## config.mk

```make
export PLATFORM = ihp-sg13g2
export DESIGN_NAME = branch_cond_unit
export DESIGN_NICKNAME = d
export VERILOG_FILES = /design/src/rtl/branch_cond_unit.sv
export SDC_FILE = /design/constraint.sdc
export NUM_CORES = 1
export LEC_CHECK = 0
export BUFFER_PORTS_ARGS = -buffer_cell sg13g2_buf_4
export CORE_AREA = 18 18 81 84
export CTS_CLUSTER_DIAMETER = 50
export DETAILED_ROUTE_END_ITERATION = 7
export DIE_AREA = 0 0 99 102
export GPL_TIMING_DRIVEN = 0
export PLACE_DENSITY = 0.41
export SLEW_MARGIN = 20
export SYNTH_ARGS = -nofsm -noshare
export SYNTH_HDL_FRONTEND = slang
export SYNTH_SLANG_ARGS = --single-unit
```

## constraint.sdc

```tcl
create_clock -name clk -period 1.98 [get_ports clk]
set_clock_uncertainty 0.2 [all_clocks]
set_input_delay 0.396 -clock clk [delete_from_list [all_inputs] [get_ports clk]]
set_output_delay 0.396 -clock clk [all_outputs]
set_load 0.05 [all_outputs]
```

## src/rtl/branch_cond_unit.sv

```systemverilog
// Branch condition unit: holds architectural NZCV and resolves B / B.cond / CBZ / CBNZ in EX.
// Define BRANCH_COND_BYPASS_EN to let a B.cond use the ALU flags produced in the same cycle.
module branch_cond_unit #(
    parameter int         COND_W    = 4,
    parameter logic [3:0] FLAGS_RST = 4'b0000
) (
    input  logic              clk,
    input  logic              reset_n,
    input  logic              flush,
    input  logic              set_flags,
    input  logic              alu_n,
    input  logic              alu_z,
    input  logic              alu_c,
    input  logic              alu_v,
    input  logic              br_valid,
    input  logic [1:0]        br_type,
    input  logic [COND_W-1:0] br_cond,
    input  logic              opnd_zero,
    output logic              br_ready,
    output logic              take_valid,
    output logic              take_branch,
    output logic [3:0]        flags_q
);

    typedef enum logic {IDLE, WAIT} state_t;

    localparam logic [1:0] BR_B    = 2'b00;
    localparam logic [1:0] BR_COND = 2'b01;
    localparam logic [1:0] BR_CBZ  = 2'b10;

    state_t     state, state_nxt;
    logic       hazard;
    logic       accept;
    logic [3:0] eval_flags;
    logic       taken;
    logic       vld_p1;
    logic       take_p1;

    function automatic logic cond_pass(input logic [COND_W-1:0] cond, input logic [3:0] f);
        logic n, z, c, v;
        {n, z, c, v} = f;
        case (cond)
            4'b0000: cond_pass = z;
            4'b0001: cond_pass = !z;
            4'b0010: cond_pass = c;
            4'b0011: cond_pass = !c;
            4'b0100: cond_pass = n;
            4'b0101: cond_pass = !n;
            4'b0110: cond_pass = v;
            4'b0111: cond_pass = !v;
            4'b1000: cond_pass = c & !z;
            4'b1001: cond_pass = !(c & !z);
            4'b1010: cond_pass = (n == v);
            4'b1011: cond_pass = (n != v);
            4'b1100: cond_pass = !z & (n == v);
            4'b1101: cond_pass = !(!z & (n == v));
            default: cond_pass = 1'b1;
        endcase
    endfunction

    function automatic logic branch_taken(input logic [1:0] typ, input logic [COND_W-1:0] cond,
                                          input logic oz, input logic [3:0] f);
        case (typ)
            BR_B:    branch_taken = 1'b1;
            BR_COND: branch_taken = cond_pass(cond, f);
            BR_CBZ:  branch_taken = oz;
            default: branch_taken = !oz;
        endcase
    endfunction

`ifdef BRANCH_COND_BYPASS_EN
    assign hazard     = 1'b0;
    assign eval_flags = set_flags ? {alu_n, alu_z, alu_c, alu_v} : flags_q;
`else
    // A B.cond behind a flag-setting op must see the flags once they are architectural.
    assign hazard     = br_valid & (br_type == BR_COND) & set_flags;
    assign eval_flags = flags_q;
`endif

    assign taken    = branch_taken(br_type, br_cond, opnd_zero, eval_flags);
    assign br_ready = (state == WAIT) | !hazard;
    assign accept   = br_valid & br_ready;

    always_comb begin
        state_nxt = state;
        case (state)
            IDLE:    if (hazard) state_nxt = WAIT;
            WAIT:    if (accept) state_nxt = IDLE;
            default: state_nxt = IDLE;
        endcase
        if (flush) state_nxt = IDLE;
    end

    always_ff @(posedge clk) begin
        if (!reset_n) begin
            state   <= IDLE;
            flags_q <= FLAGS_RST;
        end else begin
            state <= state_nxt;
            if (set_flags) flags_q <= {alu_n, alu_z, alu_c, alu_v};
        end
    end

    // Decision stage: registered take/not-take, held between valid pulses
    always_ff @(posedge clk) begin
        if (!reset_n) begin
            vld_p1  <= 1'b0;
            take_p1 <= 1'b0;
        end else begin
            vld_p1 <= accept & !flush;
            if (accept & !flush) take_p1 <= taken;
        end
    end

    assign take_valid  = vld_p1;
    assign take_branch = take_p1;

endmodule
```

==> results of run 1 <==
[routing by layer]
layer | share of wire | GRT usage | vias to the layer above | routed length (um)
Metal4 | 0.0025 | 0 | 0 | 5
Metal3 | 0.44 | 0.0505 | 2 | 866
Metal5 | 0 | 0 | - | 0
Metal2 | 0.56 | 0.0729 | 203 | 1110
Metal1 | - | - | 273 | -
[synth_stat cells]
cell and instances:
a21o_1 1, a21oi_1 5, a21oi_2 1, a221oi_1 1
a22oi_1 1, and2_1 7, dfrbpq_1 7, inv_1 2
mux2_1 4, mux2_2 1, nand2_1 5, nand2b_1 6
nand3_1 1, nand3b_1 1, nor2_1 3, nor2b_1 6
nor3_1 1, o21ai_1 5, or2_2 1, tiehi 1
xnor2_1 2
[flip-flops by register name, indices dropped and copies added, names as in the netlist]
name,flops
flags_q,4
state,1
take_branch,1
take_valid,1
[power groups by stage]
stage / Sequential [W] / Combinational (W) / Clock, W
final: 0.000203 / 0.0000756 / 0.0000663
after global routing: 0.000204 / 0.0000816 / 0.0000786
after CTS: 0.000203 / 0.0000760 / 0.0000689
after detailed placement: 0.000206 / 0.0000757 / 0
after global placement: 0.000207 / 0.0000740 / 0
after floorplan: 0.000216 / 0.0000298 / 0
[kinds of logic (layout without fill, tap and decap cells)]
| group | Yosys count | after routing | synth area share |
|---|---|---|---|
| DFF | 7 | 7 | 0.382 |
| xor gates and xnor gates | 2 | 2 | 0.0323 |
| and+or+nand+nor | 31 | 31 | 0.303 |
| muxes | 5 | 5 | 0.103 |
| buffers and inverters | 2 | 29 | 0.0121 |
| AOI/OAI and AO/OA | 14 | 14 | 0.160 |
| other | 1 | 7 | 0.00808 |
[stage by stage]
step | area, um2 | hold WS (ns) | cells
6_report | 1300 | 0.103 | 95
5_1_grt | 1300 | 0.118 | 95
4_1_cts | 1300 | 0.107 | 95
3_5_place_dp | 1270 | 0.0924 | 91
3_3_place_gp | 1260 | 0.102 | 90
2_1_floorplan | 942 | 0.0768 | 68
[cell type report]
class | instances | area share
Clock buffer | 3 | 0.0209
Inverter | 2 | 0.00837
Clock inverter | 1 | 0.00418
Multi-Input combinational cell | 52 | 0.413
Tie cell | 7 | 0.0391
Timing Repair Buffer | 23 | 0.251
Sequential cell | 7 | 0.264
[worst max-delay path: cells and delay by family]
kind	cells	cell delay (ns)
buffers and inverters	2	0.21
and+or+nand+nor	2	0.21
[worst paths after layout]
check	endpoint	slack, ns	startpoint
worst max-delay path	br_ready	0.56	set_flags
worst min-delay path	state	0.10	state
worst max register to register	take_branch	0.73	flags_q[0]
worst min register to register	state	0.10	state
==> flow_summary.yaml, run 1 <==
outcome:
  status: "finished clean"
hold_path:
  hp-class: "flop to flop"
  worstHoldPathCells: 2
worst_setup_path:
  crit_path_frequent_cell: "buf_4"
  rr_worst_depth: 6
  crit_slowest_cell: "buf_4"
  critPathCaptureType: "output port"
  critPathKind: "primary input to output port"
  crit_chain: "buf_4 > and2_1 > nand3_1 > buf_4"
  worstPathMaxFanout: 5
  startpoint_type: "primary input"
  max_stage_delay_ns: 0.13
  critPathRequiredTime_ns: 1.38
  worstPathArrival_ns: 0.83
placement:
  portBuffers: 22
  dp_hpwl_um: 1660
  place.gp.congestion: 0.494
  pre_cts_ws_ns: 0.559
global_route:
  antenna_found_initial: 0
  grt_pass1_wl_um: 3230
  track_usage: 0.0304
  grt_pass1_vias: 522
  overflow: 0
  grt_max_degree: 9
pwr:
  finalPower_w: 0.000345
  p_sw_frac: 0.215
  pwr-share-seq: 0.589
  p_sw_w: 0.0000743
  p_clk_frac: 0.192
  p_int_w: 0.000271
  power_density_nw_per_um2: 265
  power_frac_comb: 0.219
  peakVddDrop_mv: 1.58
  p_leak_nw: 175
timing:
  tns_ns: 0
  worstMarginPinSlew_ns: 0.152
  hold_violations: 0
  fin_crit_ns: 1.42
  slew_headroom: 0.940
  report.final.slew_viol_count: 0
  clock.fmax_mhz: 704
  finalCritPeriodShare: 0.718
  layout_setup_ws_ns: 0.559
  grt_setup_unrepaired: "no"
  setup_viol: 0
  drv_fanout: 0
floorplan:
  io_pins: 23
  dieWidth_um: 99
  nWellTaps: 0
  dieArea_um2: 10100
  die_y_um: 102
  initial_core_util: 0.224
  rows: 17
  core_um2: 4010
clock_tree:
  cts_resized: 0
  cts_tree: "done"
  clockBufferDepth: 2
  cts_setup_buffers: 0
  htreeDepth: 1
  clk_pin_slew_ns: 0.05
  numCtsBuffers: 3
  clock-root-buffer: "buf_2"
  clock_latency_ns: 0.15
  holdBufCountCts: 0
  cts_sinks: 7
routing:
  drc: 0
  drt_iter0_drc: 15
  routed_wl_um: 1980
  wl_per_cell_um: 20.9
  vias_per_cell: 5.03
  vias: 478
  ant_nets: 0
  dr.pass1.iters: 3
final_layout:
  antenna_cells: 0
  n_fill_cell: 282
  drive_gt1_frac: 0.295
  layout_common_cells: "22 x buf_4, 7 x and2_1, 7 x dfrbpq_1, 7 x tiehi"
  nNetsFinal: 112
  utilization: 0.324
  final_common_cell: "buf_4"
  multi_input_area_um2: 537
  area_delta_synth_final_pct: 44.8
  seq_area_um2: 343
synthesis:
  syn_area_um2: 898
  avgSynthCellArea_um2: 14.5
  synth_cell_types: 21
  syn_inst: 62
  synth_top_area_cell: "dfrbpq_1"
  synth_top_area_frac: 0.382
  yosysSeqAreaShare: 0.382
  ys_top_cells_by_area: "dfrbpq_1 38%, mux2_1 8.1%, and2_1 7.1%"
  synth-warning-count: 1
  ys_seq_elements: 7
flow_run:
  max-cap-violations: 0
Note: power is estimated with default switching activity, not from simulation.
==> run 2: changes to the inputs <==
- ABC_AREA: default -> 1
- clock period: 1.98 -> 1.5 ns (I/O delays scaled with it)
==> run 2 against run 1 <==
Register-to-register slack lost 0.36 ns. Count of clock-buffer cells in the layout is the same. Die area is the same. Non-clock buffer count shrank 1. Clock power grew 28%. Highest routed layer unchanged.
==> flow_summary.yaml, run 2 <==
clock_tree:
  numCtsBuffers: 3
  clock-root-buffer: "buf_2"
  htreeDepth: 1
  cts_setup_buffers: 0
  clk_pin_slew_ns: 0.04
  clockBufferDepth: 2
  clock_latency_ns: 0.15
  cts_tree: "done"
  holdBufCountCts: 0
  cts_resized: 0
  cts_sinks: 7
pwr:
  peakVddDrop_mv: 3.46
  power_density_nw_per_um2: 349
  p_leak_nw: 171
  finalPower_w: 0.000458
floorplan:
  nWellTaps: 0
  initial_core_util: 0.229
  io_pins: 23
  die_y_um: 102
  core_um2: 4010
  dieArea_um2: 10100
  rows: 17
  dieWidth_um: 99
placement:
  place.gp.congestion: 0.516
  dp_hpwl_um: 1680
  portBuffers: 22
synthesis:
  synthTopCellsByCount: "17 x nand2_1, 11 x inv_1, 7 x a21oi_1, 7 x dfrbpq_1, 7 x o21ai_1"
  avgSynthCellArea_um2: 12.2
  synth.most_common_cell: "nand2_1"
  ys_top_cells_by_area: "dfrbpq_1 37%, nand2_1 13%, a21oi_1 6.9%"
  ys_seq_elements: 7
  syn_inst: 75
  synth_top_area_frac: 0.374
  synth_cell_types: 16
  yosysSeqAreaShare: 0.374
  synth_top_area_cell: "dfrbpq_1"
  synth_ff_type: "dfrbpq_1"
  synth-warning-count: 1
  syn_area_um2: 916
final_layout:
  layout_common_cells: "22 x buf_4, 17 x nand2_1, 12 x inv_1"
  final_common_cell: "buf_4"
  top_register: "flags_q"
  area_delta_synth_final_pct: 43.2
  largest_register_ffs: 4
  drive_gt1_frac: 0.318
  utilization: 0.327
  nNetsFinal: 124
  n_fill_cell: 294
  antenna_cells: 0
flow_run:
  max-cap-violations: 0
timing:
  whs_ns: 0.0798
  fin_crit_ns: 1.24
  slew_headroom: 0.934
  drv_fanout: 0
  hold_violations: 0
  report.final.slew_viol_count: 0
  tns_ns: 0
  grt_setup_unrepaired: "no"
  worstMarginPinSlew_ns: 0.165
  finalCritPeriodShare: 0.828
  clock.fmax_mhz: 805
  setup_viol: 0
global_route:
  grt_pass1_vias: 519
  antenna_found_initial: 0
  track_usage: 0.0277
  grt_max_degree: 9
  grt_pass1_wl_um: 2970
  overflow: 0
routing:
  routed_wl_um: 1950
  drt_iter0_drc: 35
  drc: 0
  vias: 501
  ant_nets: 0
  vias_per_cell: 4.68
  wl_per_cell_um: 18.2
  dr.pass1.iters: 4
worst_setup_path:
  worstPathArrival_ns: 0.74
  critPathKind: "primary input to output port"
  regToRegSetupSlack_ns: 0.37
  startpoint_type: "primary input"
  worstPathMaxFanout: 3
  critPathCaptureType: "output port"
  critPathRequiredTime_ns: 1.00
outcome:
  status: "finished clean"
hold_path:
  hp-class: "primary input to flop"
## run 2: cells by family after synthesis
group           after synthesis  synth area share
compound gates               16             0.170
flops                         7             0.374
buf+inv                      14            0.0931
other cells                   1           0.00792
xor+xnor                      2            0.0317
simple gates                 35             0.323
## run 2: path summary, 6_finish.rpt
path	from	end	cells past startpoint
worst max-delay path	br_valid	br_ready	5
worst min-delay path	flush	state	2
worst max register to register	flags_q[3]	take_branch	8
worst min register to register	state	state	2
## run 2: metrics by stage
step           std cells  worst slack, ns  instance area, um2
2_1_floorplan         81            0.315                 960
3_3_place_gp         103            0.249                1280
3_5_place_dp         103            0.248                1280
4_1_cts              107            0.253                1310
5_1_grt              107            0.214                1310
6_report             107            0.258                1310
## run 2: final cells by class
type                       count  area (um2)  area share
multi-input combinational     53         481       0.367
sequential                     7         343       0.261
timing repair buffer          22         319       0.243
inverter                      14        85.3      0.0650
tie                            7        50.8      0.0387
clock buffer                   3        27.2      0.0207
clock inverter                 1        5.44     0.00415
## run 2: report_power, final
| group | switching [W] | internal (W) | total [W] |
|---|---|---|---|
| sequential | 0.00000633 | 0.000263 | 0.000270 |
| combinational | 0.0000570 | 0.0000462 | 0.000103 |
| clock | 0.0000432 | 0.0000415 | 0.0000848 |
## run 2: metal layers
layer | vias to the layer above | wire length [um] | track usage
Metal1 | 300 | - | -
Metal2 | 198 | 998 | 0.0668
Metal3 | 3 | 929 | 0.0461
Metal4 | 0 | 19 | 0
Metal5 | - | 0 | 0
## run 2: critical path, stage by stage
cell	delay, ns
buf_4	0.06
inv_1	0.05
nor4_2	0.16
inv_1	0.06
buf_4	0.11
==> run 3: changes to the inputs <==
- PLACE_DENSITY: 0.41 -> 0.43
- clock period: 1.5 -> 1.05 ns (I/O delays scaled with it)
==> run 3 against run 2 <==
The run now ends with negative setup slack unresolved. Sequential share of layout area fell by 2.0 points. Total power rose by 48%. Hold slack got worse by 0.049 ns. Final area rose by 11%. Register-to-register slack got worse by 0.38 ns. Count of clock-buffer cells in the layout did not move. Routed wire length rose by 8.7%. Core utilization rose by 3.6 points. Die area did not move. Critical path type unchanged. Largest cell class unchanged.
==> flow_summary.yaml, run 3 (synthesis results as in run 2) <==
outcome:
  status: "finished with violations"
  violations: "negative setup slack"
routing:
  drc: 0
  wl_per_cell_um: 18.2
  routed.top_layer: "Metal4"
  drt-metal2-wl_um: 1230
  vias_per_cell: 4.56
  drt_iter0_drc: 18
  routed-wl-metal4_um: 2
  dr.pass1.iters: 4
  ant_nets: 0
  routed_wl_um: 2120
  vias: 529
  wl_metal3_um: 885
pwr:
  peakVddDrop_mv: 3.53
  p_leak_nw: 166
  finalPower_w: 0.000676
  power_density_nw_per_um2: 464
final_layout:
  antenna_cells: 0
  n_fill_cell: 279
  top_register: "flags_q"
  nNetsFinal: 133
  final_common_cell: "buf_4"
  largest_register_ffs: 4
  drive_gt1_frac: 0.371
  area_delta_synth_final_pct: 59.0
  layout_common_cells: "19 x buf_4, 15 x nand2_1, 11 x inv_1, 8 x buf_1"
placement:
  pre_cts_ws_ns: -0.0944
  portBuffers: 22
  dp_hpwl_um: 1710
  place.gp.congestion: 0.508
global_route:
  antenna_found_initial: 0
  overflow: 0
  grt_max_degree: 9
  grt_pass1_vias: 560
  track_usage: 0.0299
  grt_pass1_wl_um: 3300
timing:
  finalCritPeriodShare: 1.02
  drv_fanout: 0
  whs_ns: 0.0303
  worstMarginPinSlew_ns: 0.149
  clock.fmax_mhz: 938
  slew_headroom: 0.941
  fin_crit_ns: 1.07
  hold_violations: 0
  setup_viol: 2
  layout_setup_ws_ns: -0.0166
  grt_setup_unrepaired: "yes"
  tns_ns: -0.0261
  report.final.slew_viol_count: 0
worst_setup_path:
  startpoint_type: "primary input"
  critPathRequiredTime_ns: 0.64
  worstPathMaxFanout: 3
  worstPathArrival_ns: 0.66
  max_stage_delay_ns: 0.16
  rr_startpoint: "flags_q[0]"
  critPathCaptureType: "output port"
  crit_slowest_cell: "nor4_2"
  critPathKind: "primary input to output port"
  crit_chain: "buf_16 > nand2_2 > nor4_2 > inv_1 > buf_8"
  crit_start: "set_flags"
hold_path:
  hp-class: "primary input to flop"
  min_from: "reset_n"
clock_tree:
  numCtsBuffers: 3
  cts_sinks: 7
  htreeDepth: 1
  clockBufferDepth: 2
  clk_pin_slew_ns: 0.04
  clock-root-buffer: "buf_2"
  cts_tree: "done"
  clock_latency_ns: 0.15
flow_run:
  max-cap-violations: 0
floorplan:
  dieArea_um2: 10100
  initial_core_util: 0.229
  dieWidth_um: 99
  die_y_um: 102
  rows: 17
  core_um2: 4010
  nWellTaps: 0
  io_pins: 23
[run 3: cell types whose count changed in the layout (fill, tap and decap cells not counted), moves of 2 or more]
| cell | before | now |
|---|---|---|
| dfrbpq_1 | 7 | 2 |
| buf_4 | 22 | 19 |
| buf_1 | 0 | 8 |
| nand2_1 | 17 | 15 |
| dfrbpq_2 | 0 | 5 |
| buf_8 | 0 | 2 |
| nand2_2 | 3 | 5 |
[run 3: worst paths after layout]
check	to	slack [ns]	depth (start not counted)
worst max register to register	take_branch	-0.01	8
worst min-delay path	flags_q[0]	0.03	3
worst max-delay path	br_ready	-0.02	5
worst min register to register	flags_q[2]	0.12	2
[run 3: through the flow]
stage	utilization	std cells	instance area (um2)
2_1_floorplan	-	81	967
3_3_place_gp	0.321	103	1290
3_5_place_dp	0.321	103	1290
4_1_cts	0.340	112	1360
5_1_grt	0.363	116	1460
6_report	0.363	116	1460
[run 3: where the power goes]
group	switching [W]	internal [W]	total, W
Combinational	0.0000867	0.0000816	0.000168
Clock	0.0000604	0.0000592	0.000120
Sequential	0.00000850	0.000380	0.000388
Total	0.000156	0.000521	0.000676
[run 3: worst max-delay path, delay by kind of cell]
| family | cells | cell delay, ns |
|---|---|---|
| buffers and inverters | 3 | 0.23 |
| and+or+nand+nor | 2 | 0.21 |
[run 3: cell type report]
cell class | instances | area [um2] | share of cell area
tie | 7 | 50.8 | 0.0349
multi-input combinational | 53 | 492 | 0.337
clock buffer | 3 | 27.2 | 0.0187
clock inverter | 1 | 5.44 | 0.00374
sequential | 7 | 352 | 0.242
timing repair buffer | 31 | 443 | 0.304
inverter | 14 | 87.1 | 0.0598
[run 3: layer usage]
layer	track usage	vias up
Metal5	0	-
Metal4	0	0
Metal3	0.0457	2
Metal2	0.0771	207
Metal1	-	320
[run 3: what timing repair did]
action / CTS / global route
hold buffers: 1 / 0
resized for setup: 0 / 9
endpoints found under the hold margin: 1 / 0
endpoints found under the setup margin: 2 / 2
setup buffers: 4 / 4
pin swaps: 4 / 8
cloned: 0 / 0
